<file path="src/rtl/ctrl_pkg.sv">
// Shared types and helpers for the multi-cycle control FSM.
// The IRQ state exists only when CTRL_IRQ_EN is defined.
package ctrl_pkg;

`ifdef CTRL_IRQ_EN
    typedef enum logic [3:0] {
        S_IDLE, S_FETCH, S_DECODE, S_EX_ALU, S_EX_JMP, S_EX_BZ,
        S_MEM_RD, S_MEM_WR, S_HALTED, S_FAULT, S_IRQ
    } state_t;
`else
    typedef enum logic [3:0] {
        S_IDLE, S_FETCH, S_DECODE, S_EX_ALU, S_EX_JMP, S_EX_BZ,
        S_MEM_RD, S_MEM_WR, S_HALTED, S_FAULT
    } state_t;
`endif

    // Non-ALU opcodes sit directly above the ALU range; halt is all-ones.
    function automatic int opc_jmp(input int alu_ops);
        return alu_ops;
    endfunction

    function automatic int opc_bz(input int alu_ops);
        return alu_ops + 1;
    endfunction

    function automatic int opc_ld(input int alu_ops);
        return alu_ops + 2;
    endfunction

    function automatic int opc_st(input int alu_ops);
        return alu_ops + 3;
    endfunction

    function automatic int opc_hlt(input int op_w);
        return (1 << op_w) - 1;
    endfunction

    function automatic int wait_cnt_w(input int timeout);
        return $clog2(timeout + 1);
    endfunction

endpackage

</file>
<file path="src/rtl/mem_wait_timer.sv">
// Counts cycles spent waiting on mem_ready; expired flags the last
// permitted wait cycle so the FSM can leave for FAULT.
module mem_wait_timer #(
    parameter int TIMEOUT = 15,
    parameter int W       = 4
) (
    input  logic clk,
    input  logic reset,
    input  logic start,
    input  logic busy,
    input  logic ready,
    output logic expired
);

    logic [W-1:0] cnt;

    always_ff @(posedge clk or posedge reset) begin
        if (reset)
            cnt <= '0;
        else if (start)
            cnt <= '0;
        else if (busy && !ready)
            cnt <= cnt + 1'b1;
    end

    // Fires when this cycle's increment would make the count reach TIMEOUT;
    // a ready in the same cycle masks it.
    assign expired = busy && !ready && (cnt == W'(TIMEOUT - 1));

endmodule

</file>
<file path="src/rtl/multicycle_control.sv">
// Multi-cycle FETCH/DECODE/EXECUTE control FSM for the 16-bit core.
// Optional interrupt entry (irq/irq_ack, IRQ state) under CTRL_IRQ_EN.
module multicycle_control
    import ctrl_pkg::*;
#(
    parameter int OP_W    = 4,
    parameter int ALU_OPS = 8,
    parameter int TIMEOUT = 15
) (
    input  logic            clk,
    input  logic            reset,
    input  logic [OP_W-1:0] op,
    input  logic            zero,
    input  logic            mem_ready,
    input  logic            resume,
`ifdef CTRL_IRQ_EN
    input  logic            irq,
    output logic            irq_ack,
`endif
    output logic            ir_load,
    output logic            rd,
    output logic            wr,
    output logic            inc_pc,
    output logic            load_pc,
    output logic            alu,
    output logic [OP_W-1:0] alu_op,
    output logic            reg_we,
    output logic            halt,
    output logic            fault
);

    localparam int            CW      = wait_cnt_w(TIMEOUT);
    localparam logic [OP_W:0] ALU_LIM = (OP_W + 1)'(ALU_OPS);
    localparam logic [OP_W-1:0] OPC_JMP = OP_W'(opc_jmp(ALU_OPS));
    localparam logic [OP_W-1:0] OPC_BZ  = OP_W'(opc_bz(ALU_OPS));
    localparam logic [OP_W-1:0] OPC_LD  = OP_W'(opc_ld(ALU_OPS));
    localparam logic [OP_W-1:0] OPC_ST  = OP_W'(opc_st(ALU_OPS));
    localparam logic [OP_W-1:0] OPC_HLT = OP_W'(opc_hlt(OP_W));

    state_t state, nxt;
    logic   go_fetch;
    logic   wait_busy, wait_start, expired;

    always_ff @(posedge clk or posedge reset) begin
        if (reset)
            state <= S_IDLE;
        else
            state <= nxt;
    end

    always_ff @(posedge clk or posedge reset) begin
        if (reset)
            alu_op <= '0;
        else if (state == S_DECODE)
            alu_op <= op;
    end

    always_comb begin
        nxt      = state;
        go_fetch = 1'b0;
        case (state)
            S_IDLE:   nxt = S_FETCH;
            S_FETCH: begin
                if (mem_ready)    nxt = S_DECODE;
                else if (expired) nxt = S_FAULT;
            end
            S_DECODE: begin
                if ({1'b0, op} < ALU_LIM) nxt = S_EX_ALU;
                else if (op == OPC_JMP)   nxt = S_EX_JMP;
                else if (op == OPC_BZ)    nxt = S_EX_BZ;
                else if (op == OPC_LD)    nxt = S_MEM_RD;
                else if (op == OPC_ST)    nxt = S_MEM_WR;
                else if (op == OPC_HLT)   nxt = S_HALTED;
                else                      nxt = S_FAULT;
            end
            S_EX_ALU, S_EX_JMP, S_EX_BZ: go_fetch = 1'b1;
            S_MEM_RD, S_MEM_WR: begin
                if (mem_ready)    go_fetch = 1'b1;
                else if (expired) nxt = S_FAULT;
            end
`ifdef CTRL_IRQ_EN
            S_HALTED: go_fetch = resume || irq;
            S_IRQ:    nxt = S_FETCH;
`else
            S_HALTED: go_fetch = resume;
`endif
            S_FAULT:  nxt = S_FAULT;
            default:  nxt = S_IDLE;
        endcase
        if (go_fetch) nxt = S_FETCH;
`ifdef CTRL_IRQ_EN
        // Interrupts are taken only at instruction boundaries heading into FETCH.
        if (go_fetch && irq) nxt = S_IRQ;
`endif
    end

    assign wait_busy  = (state == S_FETCH) || (state == S_MEM_RD) || (state == S_MEM_WR);
    assign wait_start = (nxt != state) &&
                        ((nxt == S_FETCH) || (nxt == S_MEM_RD) || (nxt == S_MEM_WR));

    mem_wait_timer #(.TIMEOUT(TIMEOUT), .W(CW)) u_timer (
        .clk     (clk),
        .reset   (reset),
        .start   (wait_start),
        .busy    (wait_busy),
        .ready   (mem_ready),
        .expired (expired)
    );

    always_comb begin
        ir_load = 1'b0;
        rd      = 1'b0;
        wr      = 1'b0;
        inc_pc  = 1'b0;
        load_pc = 1'b0;
        alu     = 1'b0;
        reg_we  = 1'b0;
        halt    = 1'b0;
        fault   = 1'b0;
`ifdef CTRL_IRQ_EN
        irq_ack = 1'b0;
`endif
        case (state)
            S_FETCH: begin
                rd      = 1'b1;
                ir_load = mem_ready;
                inc_pc  = mem_ready;
            end
            S_EX_ALU: begin
                alu    = 1'b1;
                reg_we = 1'b1;
            end
            S_EX_JMP: load_pc = 1'b1;
            S_EX_BZ:  load_pc = zero;
            S_MEM_RD: begin
                rd     = 1'b1;
                reg_we = mem_ready;
            end
            S_MEM_WR: wr = 1'b1;
            S_HALTED: halt = 1'b1;
            S_FAULT: begin
                halt  = 1'b1;
                fault = 1'b1;
            end
`ifdef CTRL_IRQ_EN
            S_IRQ: begin
                irq_ack = 1'b1;
                load_pc = 1'b1;
            end
`endif
            default: ;
        endcase
    end

endmodule

</file>
<file path="config.mk">
export PLATFORM = asap7
export DESIGN_NAME = multicycle_control
export DESIGN_NICKNAME = d
export VERILOG_FILES = /design/src/rtl/ctrl_pkg.sv /design/src/rtl/mem_wait_timer.sv /design/src/rtl/multicycle_control.sv
export SDC_FILE = /design/constraint.sdc
export NUM_CORES = 1
export LEC_CHECK = 0
export BUFFER_PORTS_ARGS = -buffer_cell BUFx2_ASAP7_75t_R
export CAP_MARGIN = 10
export CORE_MARGIN = 1.2
export CORE_UTILIZATION = 40
export CORNER = BC
export DETAILED_ROUTE_END_ITERATION = 8
export PLACE_DENSITY = 0.67
export REMOVE_ABC_BUFFERS = 1
export SYNTH_ARGS = -nofsm -noshare
export SYNTH_HDL_FRONTEND = slang
export SYNTH_SLANG_ARGS = --single-unit
</file>
<file path="constraint.sdc">
# times in ps, capacitances in fF
create_clock -name clk -period 250 [get_ports clk]
set_clock_uncertainty 10 [all_clocks]
set_input_delay 25 -clock clk [delete_from_list [all_inputs] [get_ports clk]]
set_output_delay 25 -clock clk [all_outputs]
set_load 5 [all_outputs]
</file>
<file path="asap7_excerpts/config.mk">
# Some lines of asap7/config.mk
# A value set with ?= is a default, which the design's own settings replace.
export DONT_USE_CELLS          = *x1p*_ASAP7* *xp*_ASAP7*
export DONT_USE_CELLS          += SDF* ICG*
export PLACE_DENSITY ?= 0.60
export MIN_ROUTING_LAYER       ?= M2
export MIN_CLK_ROUTING_LAYER   ?= M4
export MAX_ROUTING_LAYER       ?= M7
</file>
<file path="asap7_excerpts/tech.lef">
# Some lines of asap7/lef/asap7_tech_1x_201209.lef
LAYER M2
  TYPE ROUTING ;
  DIRECTION HORIZONTAL ;
  WIDTH 0.018 ;
  PITCH 0.045 0.036 ;
END M2
LAYER M3
  TYPE ROUTING ;
  DIRECTION VERTICAL ;
  PITCH 0.036 ;
  WIDTH 0.018 ;
END M3
LAYER M4
  TYPE ROUTING ;
  DIRECTION HORIZONTAL ;
  PITCH 0.048 ;
  WIDTH 0.024 ;
END M4
LAYER M5
  TYPE ROUTING ;
  DIRECTION VERTICAL ;
  PITCH 0.048 ;
  WIDTH 0.024 ;
END M5
LAYER M6
  TYPE ROUTING ;
  DIRECTION HORIZONTAL ;
  PITCH 0.064 ;
  WIDTH 0.032 ;
END M6
LAYER M7
  TYPE ROUTING ;
  DIRECTION VERTICAL ;
  PITCH 0.064 ;
  WIDTH 0.032 ;
  TYPE ROUTING ;
  DIRECTION VERTICAL ;
END M7
# Some lines of asap7/lef/asap7sc7p5t_28_R_1x_220121a.lef
SITE asap7sc7p5t
  CLASS CORE ;
  SIZE 0.054 BY 0.270 ;
END asap7sc7p5t
</file>
<file path="asap7_excerpts/setRC.tcl">
# Some lines of asap7/setRC.tcl
# kohm/um and fF/um, for estimates until the routed wires are extracted.
set_layer_rc -layer M2 -resistance 4.62311E-02 -capacitance 1.84542E-01
set_layer_rc -layer M3 -resistance 3.63251E-02 -capacitance 1.53955E-01
set_layer_rc -layer M4 -resistance 2.03083E-02 -capacitance 1.89434E-01
set_layer_rc -layer M5 -resistance 1.93005E-02 -capacitance 1.71593E-01
set_layer_rc -layer M6 -resistance 1.18619E-02 -capacitance 1.76146E-01
set_layer_rc -layer M7 -resistance 1.25311E-02 -capacitance 1.47030E-01
set_wire_rc -signal -resistance 3.23151E-02 -capacitance 1.73323E-01
set_wire_rc -clock -resistance 5.13971E-02 -capacitance 1.44549E-01
</file>
<file path="asap7_excerpts/cells.lib">
/* Parts of the Liberty data used for synthesis and timing (excerpt, values as in the source). It
   holds, for a selection of cell families, the type with the most total area after synthesis of the
   first run. It also covers part of the worst setup path after layout of the first run. Some of
   that path's arcs have their delay table, in full. Of an arc's conditions, only those that set its
   delay on the path are kept. Units and nominal conditions, the same in each file, are given once.
   Everything else is left out. */
/* asap7/lib/NLDM/asap7sc7p5t_AO_RVT_FF_nldm_211120.lib.gz */
library (asap7sc7p5t_AO_RVT_FF_nldm_211120) {
  delay_model : table_lookup;
  capacitive_load_unit (1,ff);
  leakage_power_unit : "1pW";
  time_unit : "1ps";
  voltage_unit : "1V";
  nom_temperature : 0;
  nom_voltage : 0.77;
  operating_conditions (PVT_0P77V_0C) {
    process : 1;
    temperature : 0;
    voltage : 0.77;
  }
  lu_table_template (delay_template_7x7_x1) {
    variable_1 : input_net_transition;
    variable_2 : total_output_net_capacitance;
  }
  cell (AO32x1_ASAP7_75t_R) {
    area : 0.11664;
    pin (Y) {
      direction : output;
      function : "(A1 * A2 * A3) + (B1 * B2)";
      max_capacitance : 46.08;
      timing () {
        related_pin : "B1";
        timing_sense : positive_unate;
        timing_type : combinational;
        when : "(A1 * A2 * !A3 * B2)";
        cell_fall (delay_template_7x7_x1) {
          index_1 ("5, 10, 20, 40, 80, 160, 320");
          index_2 ("0.72, 1.44, 2.88, 5.76, 11.52, 23.04, 46.08");
          values ( \
            "20.4311, 22.8672, 26.9813, 34.2047, 47.7823, 74.5091, 127.778", \
            "21.7358, 24.1981, 28.2935, 35.5309, 49.246, 76.0279, 129.189", \
            "24.8288, 27.2882, 31.3918, 38.6224, 52.2171, 78.9427, 132.216", \
            "30.4874, 32.9445, 36.994, 44.3208, 57.8847, 84.6183, 137.905", \
            "38.0881, 40.7153, 44.9791, 52.3462, 66.1005, 92.9398, 146.157", \
            "49.0843, 51.9685, 56.4631, 63.9756, 77.723, 104.491, 158.068", \
            "64.5204, 67.8413, 72.8193, 80.6986, 94.5604, 121.354, 174.719" \
          );
        }
      }
    }
    pin (A1) {
      direction : input;
      capacitance : 0.555933;
    }
    pin (A2) {
      direction : input;
      capacitance : 0.469737;
    }
    pin (A3) {
      direction : input;
      capacitance : 0.517448;
    }
    pin (B1) {
      direction : input;
      capacitance : 0.485909;
    }
    pin (B2) {
      direction : input;
      capacitance : 0.443089;
    }
  }
}
/* asap7/lib/NLDM/asap7sc7p5t_INVBUF_RVT_FF_nldm_220122.lib.gz */
library (asap7sc7p5t_INVBUF_RVT_FF_nldm_211120) {
  cell (INVx1_ASAP7_75t_R) {
    area : 0.04374;
    leakage_power () {
      value : 32.6162;
    }
    pin (Y) {
      direction : output;
      function : "!A";
      max_capacitance : 46.08;
    }
    pin (A) {
      direction : input;
      capacitance : 0.683716;
    }
  }
}
/* asap7/lib/NLDM/asap7sc7p5t_OA_RVT_FF_nldm_211120.lib.gz */
library (asap7sc7p5t_OA_RVT_FF_nldm_211120) {
  lu_table_template (delay_template_7x7_x1) {
    variable_1 : input_net_transition;
    variable_2 : total_output_net_capacitance;
  }
  cell (OA211x2_ASAP7_75t_R) {
    area : 0.11664;
    pin (Y) {
      direction : output;
      function : "(A1 * B * C) + (A2 * B * C)";
      max_capacitance : 92.16;
      timing () {
        related_pin : "C";
        timing_sense : positive_unate;
        timing_type : combinational;
        when : "(A1 * A2 * B)";
        cell_fall (delay_template_7x7_x1) {
          index_1 ("5, 10, 20, 40, 80, 160, 320");
          index_2 ("1.44, 2.88, 5.76, 11.52, 23.04, 46.08, 92.16");
          values ( \
            "27.1437, 30.0481, 34.6625, 42.3958, 56.3538, 83.3534, 137.074", \
            "28.6706, 31.5883, 36.2155, 43.9349, 57.895, 84.929, 138.605", \
            "31.9513, 34.8739, 39.486, 47.2416, 61.2327, 88.2592, 141.959", \
            "39.046, 41.9706, 46.5695, 54.2892, 68.2576, 95.2904, 148.977", \
            "51.105, 54.2167, 59.0118, 66.8086, 80.8461, 107.709, 161.442", \
            "68.6112, 72.0345, 77.2663, 85.5249, 99.8177, 126.838, 180.398", \
            "94.7547, 98.6063, 104.514, 113.382, 128.08, 155.176, 208.584" \
          );
        }
      }
    }
    pin (A1) {
      direction : input;
      capacitance : 0.541166;
    }
    pin (A2) {
      direction : input;
      capacitance : 0.570419;
    }
    pin (B) {
      direction : input;
      capacitance : 0.437017;
    }
    pin (C) {
      direction : input;
      capacitance : 0.447261;
    }
  }
  cell (OA21x2_ASAP7_75t_R) {
    area : 0.10206;
    leakage_power () {
      value : 118.393;
    }
    pin (Y) {
      direction : output;
      function : "(A1 * B) + (A2 * B)";
      max_capacitance : 92.16;
    }
    pin (A1) {
      direction : input;
      capacitance : 0.618357;
    }
    pin (A2) {
      direction : input;
      capacitance : 0.64849;
    }
    pin (B) {
      direction : input;
      capacitance : 0.636321;
    }
  }
}
/* asap7/lib/NLDM/asap7sc7p5t_SIMPLE_RVT_FF_nldm_211120.lib.gz */
library (asap7sc7p5t_SIMPLE_RVT_FF_nldm_250407) {
  cell (AND2x2_ASAP7_75t_R) {
    area : 0.08748;
    cell_leakage_power : 91.3895;
    leakage_power () {
      value : 91.3895;
    }
    pin (Y) {
      direction : output;
      function : "(A * B)";
      max_capacitance : 92.16;
    }
    pin (A) {
      direction : input;
      capacitance : 0.565527;
    }
    pin (B) {
      direction : input;
      capacitance : 0.577011;
    }
  }
  cell (NAND2x1_ASAP7_75t_R) {
    area : 0.08748;
    cell_leakage_power : 73.0228;
    leakage_power () {
      value : 73.0228;
    }
    pin (Y) {
      direction : output;
      function : "(!A) + (!B)";
      max_capacitance : 46.08;
    }
    pin (A) {
      direction : input;
      capacitance : 1.07898;
    }
    pin (B) {
      direction : input;
      capacitance : 1.08055;
    }
  }
}
/* asap7/lib/NLDM/asap7sc7p5t_SEQ_RVT_FF_nldm_220123.lib */
library (asap7sc7p5t_SEQ_RVT_FF_nldm_220123) {
  cell (DFFASRHQNx1_ASAP7_75t_R) {
    area : 0.37908;
    leakage_power () {
      value : 190.671;
    }
    pin (QN) {
      direction : output;
      function : "IQN";
      max_capacitance : 46.08;
    }
    pin (CLK) {
      direction : input;
      capacitance : 0.503152;
    }
    pin (D) {
      direction : input;
      capacitance : 0.623429;
    }
    pin (RESETN) {
      direction : input;
      capacitance : 0.802909;
    }
    pin (SETN) {
      direction : input;
      capacitance : 1.16446;
    }
    ff (IQN,IQNN) {
      clear : "!SETN";
      clocked_on : "CLK";
      next_state : "!D";
      preset : "!RESETN";
    }
  }
}
</file>
* Word level (Yosys, flattened, before mapping)
Cells that the tools add are included.
** Storage, ports and cells
- Flip-flop bits (word level) :: 12
- Bits of input ports :: 9
** Cells by class
- Add/subtract/negate cells :: 1
- $lt $le $gt $ge :: 1
- Equal/unequal tests :: 19
- Multiplexer cells :: 23
- Reductions and logical operators :: 15
** Operators by type and width (number)
- 2-to-1 mux 4 bit :: 11
- equality test 4 bit (second input constant) :: 8
- equality test 4 x 3 -> 1 bit (second input constant) :: 6
- one-hot mux 4 bit (6 select lines) :: 1
- equality test 4 x 1 -> 1 bit (second input constant) :: 2
- equality test 4 x 2 -> 1 bit (second input constant) :: 2
- 2-to-1 mux 1 bit :: 8
- OR reduction 2 bit :: 3
- adder 4 x 1 -> 4 bit (second input constant) :: 1
- zero test 4 bit :: 1
- logical OR 1 bit :: 4
- < comparator 4 bit (second input constant) :: 1
- != test 4 bit :: 1
- one-hot mux 1 bit (2 select lines) :: 2
- OR reduction 4 bit :: 1
- logical AND 1 bit :: 3
- one-hot mux 1 bit (3 select lines) :: 1
- OR reduction 3 bit :: 1
- nonzero test 2 bit :: 1
- zero test 1 bit :: 1

* Depth between registers and ports, before layout
Gate-level depths: netlist of the first run.
- Word-level depth :: 14
- Depth in mapped cells :: 9
- Depth with buffers taken out :: 7

* Modules after synthesis
A second synthesis of the first run with hierarchy kept.
** Unflattened totals
- Cell total of the unflattened synthesis :: 117
- Area, all modules :: 14.420 µm²
** By module, submodules not included
- multicycle_control :: instances 1, cells each 95, area an instance 11.197 µm²
- mem_wait_timer :: instances 1, cells each 22, area an instance 3.222 µm²

* Worst setup path before layout of the first run
No wires, ideal clock.
- Path type :: register to register
- Start point :: reg state[2]
- End point :: reg u_timer.cnt[2]
- Setup time :: 5.9 ps
- Data arrival time :: 221.2 ps
- Data required time :: 234.1 ps
- Path slack :: 12.9 ps
- Stages on the path, launching flop included :: 10
- Buffers on the path :: 2
- Period minus slack after synthesis :: 237.1 ps
- Cells stage by stage :: DFFASRHQNx1 BUFx6f INVx5 OR4x1 BUFx6f OA33x2 AND4x2 XNOR2x1 OA211x2 OA211x2
** On the way
- Cells in the longest elaborated chain, start to end :: 14
- Elaborated cells on any way between the ends :: 32
- Those cells by class :: eq/ne (13); mux (7); reduce/logical (12)
** Ends and longest elaborated chain
- from (decl) :: line multicycle_control.sv:40 : state_t state, nxt;
- from (signal assigned) :: line multicycle_control.sv:48 : state <= nxt;
- equality test 4 x 1 -> 1 bit / equality test 4 x 3 -> 1 bit (equally long branches) :: line multicycle_control.sv:61, multicycle_control.sv:97
- logical OR 1 bit (2 in a row) :: line multicycle_control.sv:97 : assign wait_busy = (state == S_FETCH) || (state == S_MEM_RD) || (state == S_MEM_WR);
- logical AND 1 bit :: line mem_wait_timer.sv:22, mem_wait_timer.sv:28
- logical AND 1 bit :: line mem_wait_timer.sv:28 : assign expired = busy && !ready && (cnt == W'(TIMEOUT - 1));
- 2-to-1 mux 4 bit :: line multicycle_control.sv:65, multicycle_control.sv:79
- 2-to-1 mux 4 bit (on tied branches) :: line multicycle_control.sv:64, multicycle_control.sv:78
- one-hot mux 4 bit (6 select lines) :: line multicycle_control.sv:61 : case (state)
- 2-to-1 mux 4 bit :: line multicycle_control.sv:90 : if (go_fetch) nxt = S_FETCH;
- equality test 4 x 1 -> 1 bit / equality test 4 x 3 -> 1 bit (equally long branches) :: line multicycle_control.sv:99 : ((nxt == S_FETCH) || (nxt == S_MEM_RD) || (nxt == S_MEM_WR));
- logical OR 1 bit (2 in a row) :: line multicycle_control.sv:99
- logical AND 1 bit :: line multicycle_control.sv:98 : assign wait_start = (nxt != state) &&
- 2-to-1 mux 4 bit / nonzero test 2 bit (equally long branches)
- to (signal assigned) :: line mem_wait_timer.sv:23 : cnt <= cnt + 1'b1;
- to (decl) :: line mem_wait_timer.sv:15 : logic [W-1:0] cnt;
Several ways; a longest one is shown, not always the timed one.
A chain may end at the register's enable or synchronous reset.

* Worst setup path in the final report of the first run
Same ends and word-level chain as after synthesis.

* Use of the excerpt's cells after synthesis of the first run
** Cells by type
- DFFASRHQNx1 :: number 12, area 4.549 µm²
- OA21x2 :: number 10, area 1.021 µm²
- AND2x2 :: number 11, area 0.962 µm²
- INVx1 :: number 14, area 0.612 µm²
- NAND2x1 :: number 7, area 0.612 µm²
- OA211x2 :: number 5, area 0.583 µm²
- AO32x1 :: number 1, area 0.117 µm²
- other types (19) :: number 50, area 5.220 µm²
- all cells :: number 110, area 13.676 µm²

* Slew, load and delay along the final worst setup path of the first run
Loads are pin plus wire capacitance. Wire resistance can move a delay away from a plain table lookup.
** Launch
- Path type :: register to register
- Clock arrival at the launching flip-flop :: 30.6 ps
** Arc by arc
- DFFASRHQNx1 :: timing arc CLK -> QN, edge in and out rise -> fall, wire delay to the input 0.0 ps, slew at the input 17.7 ps, output load 8.12 fF, arc delay 66.1 ps, arrival at the output 96.7 ps
- BUFx3 :: timing arc A -> Y, edge in and out fall -> fall, wire delay to the input 0.7 ps, slew at the input 54.1 ps, output load 3.10 fF, arc delay 25.7 ps, arrival at the output 123.1 ps
- OA211x2 :: timing arc C -> Y, edge in and out fall -> fall, wire delay to the input 0.2 ps, slew at the input 10.2 ps, output load 0.56 fF, arc delay 27.0 ps, arrival at the output 150.3 ps
- AO32x1 :: timing arc B1 -> Y, edge in and out fall -> fall, wire delay to the input 0.0 ps, slew at the input 9.0 ps, output load 1.81 fF, arc delay 24.9 ps, arrival at the output 175.2 ps
- OR2x2 :: timing arc B -> Y, edge in and out fall -> fall, wire delay to the input 0.3 ps, slew at the input 14.2 ps, output load 2.93 fF, arc delay 21.4 ps, arrival at the output 196.8 ps
- NAND3x1 :: timing arc B -> Y, edge in and out fall -> rise, wire delay to the input 0.3 ps, slew at the input 12.0 ps, output load 0.70 fF, arc delay 11.4 ps, arrival at the output 208.5 ps
- AO21x1 :: timing arc A1 -> Y, edge in and out rise -> rise, wire delay to the input 0.1 ps, slew at the input 14.4 ps, output load 2.84 fF, arc delay 20.0 ps, arrival at the output 228.5 ps
- OA211x2 :: timing arc A2 -> Y, edge in and out rise -> rise, wire delay to the input 0.3 ps, slew at the input 20.3 ps, output load 0.97 fF, arc delay 22.0 ps, arrival at the output 250.8 ps
** End of the path
- Data arrival time :: 251.0 ps
- Data required time :: 257.6 ps
- Path slack :: 6.6 ps

==> results by group, run 1 <==
Layout
  • Ratio of cells with drive above 1 in the final layout: 48.3%
  • Final #Nets: roughly 160
  • Ant. Diodes: 0
  • Area Overhead vs Synth: 28.4%
  • Fill cells: approximately 190
  • Fin util: 53.6%

Run
  • Max cap viols: 0

Yosys
  • Top cells by area, synth: DFFASRHQNx1, OA21x2, AND2x2
  • Yosys warns: 1
  • Mapped Area: 13.7 µm²
  • Yosys top cell area share: between 30% and 40%
  • Synth unique cells: 26
  • Count leader, synth: INVx1
  • Post-synth ARST share: 100%
  • Yosys reg bits: 12
  • Largest area contributor in the netlist: DFFASRHQNx1
  • Commonest cells in the netlist: INVx1, DFFASRHQNx1, AND2x2
  • Avg Cell Area, Syn: around 0.12 µm²
  • Seq/Total Area, Yosys: 33.3%
  • Synth Flop Type: DFFASRHQNx1
  • Mapped Cells: 110

Placed design
  • IO buf count: 21
  • Place WS: 11.1 ps
  • Hpwl dp: about 220 µm
  • GP Congestion: a little under 0.5

GRT
  • Global-route wire length before repair: 474 µm
  • Largest net degree at the start of global routing: 13
  • GRT Overall Usage: ~5.4%
  • Vias in the first global route: 1114
  • Total gr overflow: 0

Floorplanning
  • Core Rows: 21
  • Core area: 32.8 µm²
  • Initial Util: 41.7%
  • Die X: roughly 8.2 µm
  • Die Area: between 60 and 70 µm²
  • Die height: 8.25 µm
  • IO Count: 22

CTS
  • CTS Root Cell: BUFx2
  • CTS Sinks: 12
  • Cts repair resizes: 0
  • Clock Latency Late Sink: 31 ps
  • CTS max path bufs: 2
  • CTS tree: built
  • Clock-pin slew on the worst setup and hold paths: 18 ps
  • H-tree depth: 1
  • CTS Hold Bufs: 3
  • CTS Buf Count: 3
  • Setup bufs post-CTS: 0

Worst hold path
  • Hold WC Path Type: primary input to flop
  • Hold endpoint: alu_op[3]$_DFFE_PP0P_
  • Hold path depth: 2
  • Hold_sp: op[3]

Critical path
  • Slowest cell delay on critical path: 66 ps
  • Crit path arrival time: 251 ps
  • Cell breakdown of the critical path: BUFx3, OA211x2, AO32x1, OR2x2, NAND3x1, AO21x1, OA211x2
  • CP Launch Type: flop
  • R2r worst-path depth: 7
  • Crit path max fanout: 7
  • Kind of critical path: flop to flop
  • Worst EP required: 258 ps
  • Slowest-stage cell, CP: DFFASRHQNx1
  • Crit path top cell by count: OA211x2
  • R2R Path Start: state[2]$_DFF_PP0_
  • Worst setup EP type: flop
  • RR Endpoint: u_timer.cnt[2]$_DFFE_PP0P_
  • Reg2Reg Setup Slack: 7 ps

Routing
  • Routed wire per std cell: 1.43 µm
  • Vias per cell: between 5 and 6
  • DRC Markers: 0
  • Initial DRC count: 23
  • Via count: 1131
  • Final ANT Viol Nets: 0
  • Drt first pass iters: 2
  • Drt total wl: 276 µm

STA
  • Setup-failing EPs final: 0
  • RSZ-0062 raised after global routing: false
  • Peak Freq: 4110 MHz
  • Final worst slack: between 6 and 7 ps
  • Hold WS: 4.54 ps
  • Relative slew slack: 76.7%
  • Setup_tns: 0 ps
  • Final period utilization: 97.4%
  • Final Max Tran Viols: 0
  • Slew @ Worst Pin: 74.5 ps
  • Min cycle time layout: 243 ps
  • Hold Fails Final Rpt: 0

Status
  • Outcome: finished, final reports clean

Power
  • Leak Pwr: 10.0 nW
  • Peak supply drop: 14500 µV
  • PD cells: 36300 nW/µm²
## how the worst max path moves through the flow
stage	startpoint	to	slack (ps)	cells past startpoint
finish	state[2]$_DFF_PP0_	u_timer.cnt[2]$_DFFE_PP0P_	7	7
global route	state[2]$_DFF_PP0_	u_timer.cnt[2]$_DFFE_PP0P_	1	7
CTS	state[2]$_DFF_PP0_	u_timer.cnt[2]$_DFFE_PP0P_	8	7
detailed placement	state[2]$_DFF_PP0_	u_timer.cnt[0]$_DFFE_PP0P_	11	7
global placement	state[2]$_DFF_PP0_	u_timer.cnt[2]$_DFFE_PP0P_	13	7
floorplan	state[3]$_DFF_PP0_	u_timer.cnt[2]$_DFFE_PP0P_	-17	7
## state kept, by name, summed over array words and instances (netlist names)
register,cells
u_timer.cnt,4
alu_op,4
state,4
## layer usage
layer  GRT usage, %  vias up  wire length (µm)
M1                -      445                 -
M2             11.4      605               107
M3             10.7       63               134
M4             1.28       18                16
M5             2.91        0                17
M6                0        0                 0
M7                0        -                 0
## through the flow
stage | cell area, µm² | power [W] | cells
floorplan | 13.5 | 0.000490 | 115
global placement | 16.9 | 0.000577 | 185
detailed placement | 16.9 | 0.000580 | 185
CTS | 17.5 | 0.000641 | 192
global route | 17.6 | 0.000665 | 193
finish | 17.6 | 0.000638 | 193
## cells in the final DEF (no fill, tap or decap), types with 3 or more instances in the layout
cell type,instances
AND2x2,11
TIEHIx1,12
OA21x2,10
OR3x1,5
INVx1,14
OR2x2,5
DFFASRHQNx1,12
NAND2x1,7
XOR2x2,3
AO21x1,5
AND3x1,6
OA211x2,5
BUFx2,28
AND4x1,6
BUFx3,7
## kinds of logic (layout without fill, tap and decap cells)
| logic type | after synthesis | count (layout) | synth area share, % |
|---|---|---|---|
| simple gates | 46 | 46 | 31.0 |
| compound gates | 26 | 26 | 20.6 |
| buf+inv | 21 | 51 | 10.0 |
| flops | 12 | 12 | 33.3 |
| xor+xnor | 4 | 4 | 4.80 |
| other cells | 1 | 12 | 0.320 |
## report_power, final
group	leakage [nW]	switching [W]	total, W	internal, W
combinational	8.41	0.000217	0.000439	0.000223
clock	0.283	0.0000255	0.0000595	0.0000340
sequential	1.35	0.0000323	0.000139	0.000107
## critical path: cells and delay by family, from the launching register on
| kind | cells | cell delay (ps) |
|---|---|---|
| AOI/OAI and AO/OA | 4 | 94 |
| buffers and inverters | 1 | 26 |
| DFF | 1 | 66 |
| and+or+nand+nor | 2 | 33 |
## area by class of cell
| type | count | area (µm²) | share of cell area [%] |
|---|---|---|---|
| multi-input combinational | 76 | 7.71 | 43.9 |
| sequential | 12 | 4.55 | 25.9 |
| tap | 42 | 1.22 | 6.98 |
| inverter | 15 | 0.714 | 4.07 |
| timing repair buffer | 32 | 2.43 | 13.9 |
| tie | 12 | 0.525 | 2.99 |
| clock buffer | 4 | 0.394 | 2.24 |
No activity file was read; power rests on OpenSTA's default activity.
==> inputs of run 2 (changes only) <==
==> constraint.sdc (replaced) <==
# times in ps, capacitances in fF
create_clock -name clk -period 250 [get_ports clk]
set_clock_uncertainty 10 [all_clocks]
set_input_delay 50 -clock clk [delete_from_list [all_inputs] [get_ports clk]]
set_output_delay 50 -clock clk [all_outputs]
set_load 5 [all_outputs]
==> run 2 against run 1 <==
Net effect: global-route usage is 0.053 points higher; wire length is 5.1% higher; via count increased by 0.80%; critical endpoint is now rd.
==> results by group, run 2 (synthesis results as in run 1) <==
Floorplanning
  • Die X: 8.25 µm (unchanged)
  • Die Area: 68.0 µm² (unchanged)
  • Initial Util: 41.7% (unchanged)
  • Core Rows: 21 (unchanged)
  • IO Count: 22 (unchanged)
  • Die height: 8.25 µm (unchanged)
  • Core area: 32.8 µm² (unchanged)

Routing
  • Drt total wl: 290 µm (+5.1%)
  • Routed wire per std cell: 1.50 µm (+5.1%)
  • Via count: 1140 (+0.80%)
  • Drt first pass iters: 3 (+1)
  • DRC Markers: 0 (unchanged)
  • Initial DRC count: 20 (-13%)
  • Vias per cell: 5.91 (+0.80%)
  • Final ANT Viol Nets: 0 (unchanged)

CTS
  • CTS Sinks: 12 (unchanged)
  • Clock-pin slew on the worst setup and hold paths: 18 ps (about the same)
  • Clock Latency Late Sink: 31 ps (about the same)
  • CTS tree: built
  • CTS Buf Count: 3 (unchanged)
  • CTS Root Cell: BUFx2
  • CTS max path bufs: 2 (unchanged)
  • H-tree depth: 1 (unchanged)

GRT
  • Largest net degree at the start of global routing: 13 (unchanged)
  • Vias in the first global route: 1120 (+0.54%)
  • Total gr overflow: 0 (unchanged)
  • GRT Overall Usage: 5.44% (+0.053 points)
  • Global-route wire length before repair: 478 µm (+0.84%)

Layout
  • Final #Nets: 161 (unchanged)
  • Biggest regs: alu_op x4, state x4, u_timer.cnt x4
  • Ratio of cells with drive above 1 in the final layout: 48.3% (unchanged)
  • Ant. Diodes: 0 (unchanged)
  • Area Overhead vs Synth: 29.2%
  • Commonest non-fill, non-tap cell in the layout: BUFx2
  • Most frequent cells in the layout: BUFx2, INVx1, DFFASRHQNx1, TIEHIx1, AND2x2

Critical path
  • Top delay family on crit path: buffers and inverters
  • Crit path arrival time: 185 ps (-66 ps)
  • Worst setup EP type: primary output
  • WP buf/inv: 3 (+2)
  • Kind of critical path: flop to primary output
  • Slowest cell delay on critical path: 48 ps (-18 ps)
  • Worst EP required: 190 ps (-68 ps)
  • CP Launch Type: flop
  • Slowest-stage cell, CP: DFFASRHQNx1
  • Crit path max fanout: 5 (-2)
  • Crit path top cell by count: AND2x2
  • Cell breakdown of the critical path: BUFx6f, BUFx3, AND2x2, AO22x1, AND2x2, BUFx2

STA
  • Setup-failing EPs final: 0 (unchanged)
  • Slew @ Worst Pin: 74.3 ps (-0.243 ps)
  • Hold Fails Final Rpt: 0 (unchanged)
  • Peak Freq: 4080 MHz (-0.58%)
  • Min cycle time layout: 245 ps (+1.41 ps)
  • Setup_tns: 0 ps (unchanged)
  • Final period utilization: 97.9% (+0.57 points)
  • Final Max Tran Viols: 0 (unchanged)
  • RSZ-0062 raised after global routing: false
  • Relative slew slack: 76.8% (about the same)
  • Final worst slack: 5.15 ps (-1.41 ps)

Power
  • Clock power frac: 9.2% (about the same)
  • Switch Pwr: 0.000280 W (+2.0%)
  • P_int: 0.000373 W (+2.7%)
  • Seq pwr share: 20.2% (-1.6 points)
  • Peak supply drop: 15700 µV (+8.4%)
  • Share of total power in combinational logic: 70.6% (+1.7 points)
  • Leak Pwr: 10.4 nW (+3.9%)
  • Switching share of power: 42.9% (-0.17 points)
  • Tot Pwr: 0.000653 W (+2.4%)
  • PD cells: 37000 nW/µm² (+1.7%)

Placed design
  • Place WS: 11.1 ps (unchanged)
  • Hpwl dp: 220 µm (unchanged)
  • IO buf count: 21 (unchanged)
  • GP Congestion: 0.480 (unchanged)

Worst hold path
  • Hold WC Path Type: primary input to async pin

Run
  • Max cap viols: 0 (unchanged)

Status
  • Outcome: finished, final reports clean
[run 2: what timing repair did]
| action | CTS | global route |
|---|---|---|
| setup buffers | 4 | 0 |
| resized for setup | 0 | 0 |
| hold buffers | 0 | 0 |
| endpoints found under the setup margin | 1 | 0 |
[run 2: final cells by class]
cell class	instances	area [µm²]
Clock buffer	4	0.394
Fill cell	187	15.1
Inverter	15	0.714
Multi-Input combinational cell	76	7.71
Sequential cell	12	4.55
Tap cell	42	1.22
Tie cell	12	0.525
Timing Repair Buffer	32	2.55
[run 2: power by group through the flow]
stage | logic [W] | clock network, W | registers, W
floorplan | 0.000339 | 0 | 0.000151
global placement | 0.000437 | 0 | 0.000140
detailed placement | 0.000439 | 0 | 0.000141
CTS | 0.000461 | 0.0000601 | 0.000132
global route | 0.000480 | 0.0000632 | 0.000134
finish | 0.000461 | 0.0000599 | 0.000132
[run 2: per-layer routing]
metal  up-vias  wire [µm]  global-route usage (%)
M7           -          0                       0
M4          18         17                    1.28
M1         444          -                       -
M6           0          0                       0
M5           0         17                    2.91
M3          61        146                    11.1
M2         617        109                    11.3
[run 2: stage by stage]
stage | util, % | cells | hold slack, ps | area, µm²
final | 53.9 | 193 | 22.9 | 17.7
after global routing | 53.9 | 193 | 22.9 | 17.7
after CTS | 53.9 | 193 | 23.7 | 17.7
after detailed placement | 51.5 | 185 | 38.4 | 16.9
after global placement | 51.5 | 185 | 38.2 | 16.9
after floorplan | - | 115 | 36.9 | 13.5
[run 2: final timing paths]
| kind | from | slack (ps) | to | cells past startpoint |
|---|---|---|---|---|
| max | state[2]$_DFF_PP0_ | 5 | rd | 6 |
| min | reset | 23 | state[3]$_DFF_PP0_ | 2 |
| max reg2reg | state[2]$_DFF_PP0_ | 14 | u_timer.cnt[2]$_DFFE_PP0P_ | 8 |
| min reg2reg | alu_op[1]$_DFFE_PP0P_ | 38 | alu_op[1]$_DFFE_PP0P_ | 2 |
| max in group asynchronous | reset | 193 | state[0]$_DFF_PP0_ | 2 |
| min in group clk | op[0] | 24 | alu_op[0]$_DFFE_PP0P_ | 2 |
[run 2: worst reg2reg max path, stage delays in order, from the launching register on]
cell	delay, ps
DFFASRHQNx1	48
BUFx6f	18
INVx5	7
OR4x1	29
OA33x2	30
AND4x2	19
XNOR2x1	15
OA211x2	31
OA211x2	24
==> inputs of run 3 (changes only) <==
--- a/config.mk
+++ b/config.mk
@@ -5,13 +5,14 @@
 export SDC_FILE = /design/constraint.sdc
 export NUM_CORES = 1
 export LEC_CHECK = 0
+export ABC_AREA = 1
 export BUFFER_PORTS_ARGS = -buffer_cell BUFx2_ASAP7_75t_R
 export CAP_MARGIN = 10
 export CORE_MARGIN = 1.2
 export CORE_UTILIZATION = 40
 export CORNER = BC
 export DETAILED_ROUTE_END_ITERATION = 8
-export PLACE_DENSITY = 0.67
+export PLACE_DENSITY = 0.65
 export REMOVE_ABC_BUFFERS = 1
 export SYNTH_ARGS = -nofsm -noshare
 export SYNTH_HDL_FRONTEND = slang
==> run 3 against run 2 <==
Net effect: cell area grew 24%; worst setup slack gained 4.4 ps; global-route usage shrank 0.65 points; die area grew 22%; sequential share of layout area shrank 4.9 points; non-clock buffer count shrank 5; sequential cell count is the same; clock-buffer cell count is the same; register-to-register slack gained 7 ps.
==> results by group, run 3 <==
Status
  • Outcome: finished, final reports clean

STA
  • Final Max Tran Viols: 0 (unchanged)
  • Min cycle time layout: 240 ps (-4.44 ps)
  • Final worst slack: 9.60 ps (+4.44 ps)
  • Final period utilization: 96.2% (-1.8 points)
  • RSZ-0062 raised after global routing: false
  • Hold Fails Final Rpt: 0 (unchanged)
  • Setup-failing EPs final: 0 (unchanged)
  • Hold WS: 24.2 ps (+1.30 ps)
  • Slew @ Worst Pin: 73.8 ps (-0.496 ps)
  • Peak Freq: 4160 MHz (+1.8%)
  • Relative slew slack: 76.9% (+0.16 points)
  • Setup_tns: 0 ps (unchanged)

Power
  • Peak supply drop: 7210 µV (-54%)
  • PD cells: 34600 nW/µm² (-6.4%)
  • Share of total power in combinational logic: 76.8% (+6.2 points)
  • Leak Pwr: 12.4 nW (+19%)
  • Seq pwr share: 15.6% (-4.6 points)
  • Clock power frac: 7.5% (-1.7 points)
  • P_int: 0.000334 W (-10%)
  • Tot Pwr: 0.000757 W (+16%)
  • Switch Pwr: 0.000422 W (+51%)
  • Switching share of power: 55.8% (+13 points)

Routing
  • Initial DRC count: 15 (-25%)
  • Routed wire per std cell: 1.34 µm (-10%)
  • DRC Markers: 0 (unchanged)
  • Final ANT Viol Nets: 0 (unchanged)
  • M2 Wirelength: 128 µm (+17%)
  • Via count: 1234 (+8.2%)
  • Drt total wl: 312 µm (+7.6%)
  • M3 wire len: 153 µm (+4.8%)
  • M4 Routed Length: 20 µm (+18%)
  • Drt first pass iters: 2 (-1)
  • Vias per cell: 5.32 (-10%)

GRT
  • Largest net degree at the start of global routing: 13 (unchanged)
  • Total gr overflow: 0 (unchanged)
  • Global-route wire length before repair: 534 µm (+12%)
  • Vias in the first global route: 1202 (+7.3%)
  • GRT Overall Usage: 4.78% (-0.65 points)

Layout
  • Ant. Diodes: 0 (unchanged)
  • Area Overhead vs Synth: 21.0%
  • Final #Nets: 194 (+20%)
  • Biggest regs: alu_op x4, state x4, u_timer.cnt x4
  • Ratio of cells with drive above 1 in the final layout: 35.3% (-13 points)
  • Most frequent cells in the layout: INVx1, BUFx2, NAND2x1
  • Post-route cell area: 21.9 µm² (+24%)

CTS
  • H-tree depth: 1 (unchanged)
  • Clock-pin slew on the worst setup and hold paths: 16 ps (-2 ps)
  • CTS Sinks: 12 (unchanged)
  • CTS Hold Bufs: 0 (unchanged)
  • CTS Root Cell: BUFx2
  • CTS Buf Count: 3 (unchanged)
  • Clock Latency Late Sink: 29 ps (-2 ps)
  • CTS max path bufs: 2 (unchanged)
  • CTS tree: built

Floorplanning
  • Die Area: 83.2 µm² (+22%)
  • Die X: 9.12 µm (+11%)
  • Die height: 9.12 µm (+11%)
  • Core area: 43.0 µm² (+31%)
  • Initial Util: 42.0% (+0.26 points)
  • Core Rows: 24 (+14%)
  • IO Count: 22 (unchanged)

Yosys
  • Post-synthesis adder-cell area fraction: 0% (unchanged)
  • Count leader, synth: INVx1
  • Simple-gate share of the synthesized area: 38.6% (+7.6 points)
  • Post-synth ARST share: 100% (unchanged)
  • Avg Cell Area, Syn: 0.123 µm² (-1.1%)
  • Yosys warns: 1 (unchanged)
  • Synth unique cells: 28 (+7.7%)
  • Mapped Cells: 147 (+34%)
  • Compound-cell area share of the yosys netlist: 20.2% (-0.41 points)
  • Yosys top cell area share: 25.2% (-8.1 points)
  • XOR/XNOR share of the synthesized area: 3.55% (-1.2 points)
  • Top cells by area, synth: DFFASRHQNx1, NAND2x1, NOR2x1
  • Largest area contributor in the netlist: DFFASRHQNx1
  • Seq/Total Area, Yosys: 25.2% (-8.1 points)
  • Synth Flop Type: DFFASRHQNx1
  • Main combinational cell family by area after synthesis: simple AND/OR/NAND/NOR gates
  • Mapped Area: 18.1 µm² (+32%)
  • Yosys reg bits: 12 (unchanged)
  • Commonest cells in the netlist: INVx1, NAND2x1, NOR2x1

Placed design
  • DP Area: 21.2 µm² (+26%)
  • Hpwl dp: 282 µm (+28%)
  • GP Congestion: 0.493 (+2.7%)
  • Place WS: 14.9 ps (+3.81 ps)
  • IO buf count: 21 (unchanged)

Critical path
  • R2r worst-path depth: 11 (+3)
  • Crit path arrival time: 180 ps (-4 ps)
  • Kind of critical path: flop to primary output
  • Worst EP required: 190 ps (about the same)
  • Worst setup EP type: primary output
  • CP Launch Type: flop
  • Crit path max fanout: 9 (+4)

Run
  • Max cap viols: 0 (unchanged)

Worst hold path
  • Hold WC Path Type: primary input to async pin
==> run 3: cell types whose count changed in the layout (fill, tap and decap cells not counted), sizes merged, moves of 7 or more <==
cell	before	now
AND2	11	4
AND4	7	0
AOI21	0	12
INV	15	30
NAND2	7	28
NOR2	2	23
OA21	10	1
OAI21	2	11
==> run 3: worst max-delay path, cell delays in order (launching register included) <==
cell,delay [ps]
DFFASRHQNx1,40
BUFx3,24
INVx6,13
NOR2x1,13
NAND2x1,21
NOR2x1,12
BUFx2,22
==> run 3: final timing paths <==
path	from	slack, ps	to
setup reg to reg	state[1]$_DFF_PP0_	21	u_timer.cnt[1]$_DFFE_PP0P_
hold / removal	reset	24	alu_op[0]$_DFFE_PP0P_
hold reg to reg	alu_op[3]$_DFFE_PP0P_	40	alu_op[3]$_DFFE_PP0P_
setup / recovery	state[1]$_DFF_PP0_	10	ir_load
max in group asynchronous	reset	192	u_timer.cnt[2]$_DFFE_PP0P_
min in group clk	op[0]	27	alu_op[0]$_DFFE_PP0P_
==> run 3: metrics by stage <==
stage / cells / utilization (%)
final: 232 / 50.8
after global routing: 232 / 50.8
after CTS: 230 / 50.1
after detailed placement: 226 / 49.2
after global placement: 226 / 49.2
after floorplan: 153 / -
==> run 3: layer usage <==
metal | share of wire, % | GRT usage, %
M7 | 0 | 0
M6 | 0 | 0
M5 | 2.9 | 1.48
M4 | 6.4 | 1.47
M3 | 49 | 9.61
M2 | 41 | 10.6
==> run 3: layout make-up <==
cell class	count	area, µm²
inverters	30	1.56
clock buffers	4	0.394
tie cells	12	0.525
flip-flops and latches	12	4.55
multi-input cells	99	11.3
fillers	229	21.2
repair buffers	27	2.17
well taps	48	1.40
==> run 3: power by group through the flow <==
stage	registers (W)	clock network [W]	logic, W
2_1_floorplan	0.000150	0	0.000459
3_3_place_gp	0.000127	0	0.000565
3_5_place_dp	0.000128	0	0.000569
4_1_cts	0.000126	0.0000579	0.000571
5_1_grt	0.000120	0.0000603	0.000610
6_report	0.000118	0.0000569	0.000581
==> run 3: repair_timing <==
item	in CTS	in global routing
resized for setup	0	0
endpoints found under the setup margin	0	3
setup buffers	0	2
==> run 3: cells by family after synthesis <==
family / after synthesis
compound gates: 33
flops: 12
other cells: 1
simple gates: 62
buf+inv: 35
xor+xnor: 4
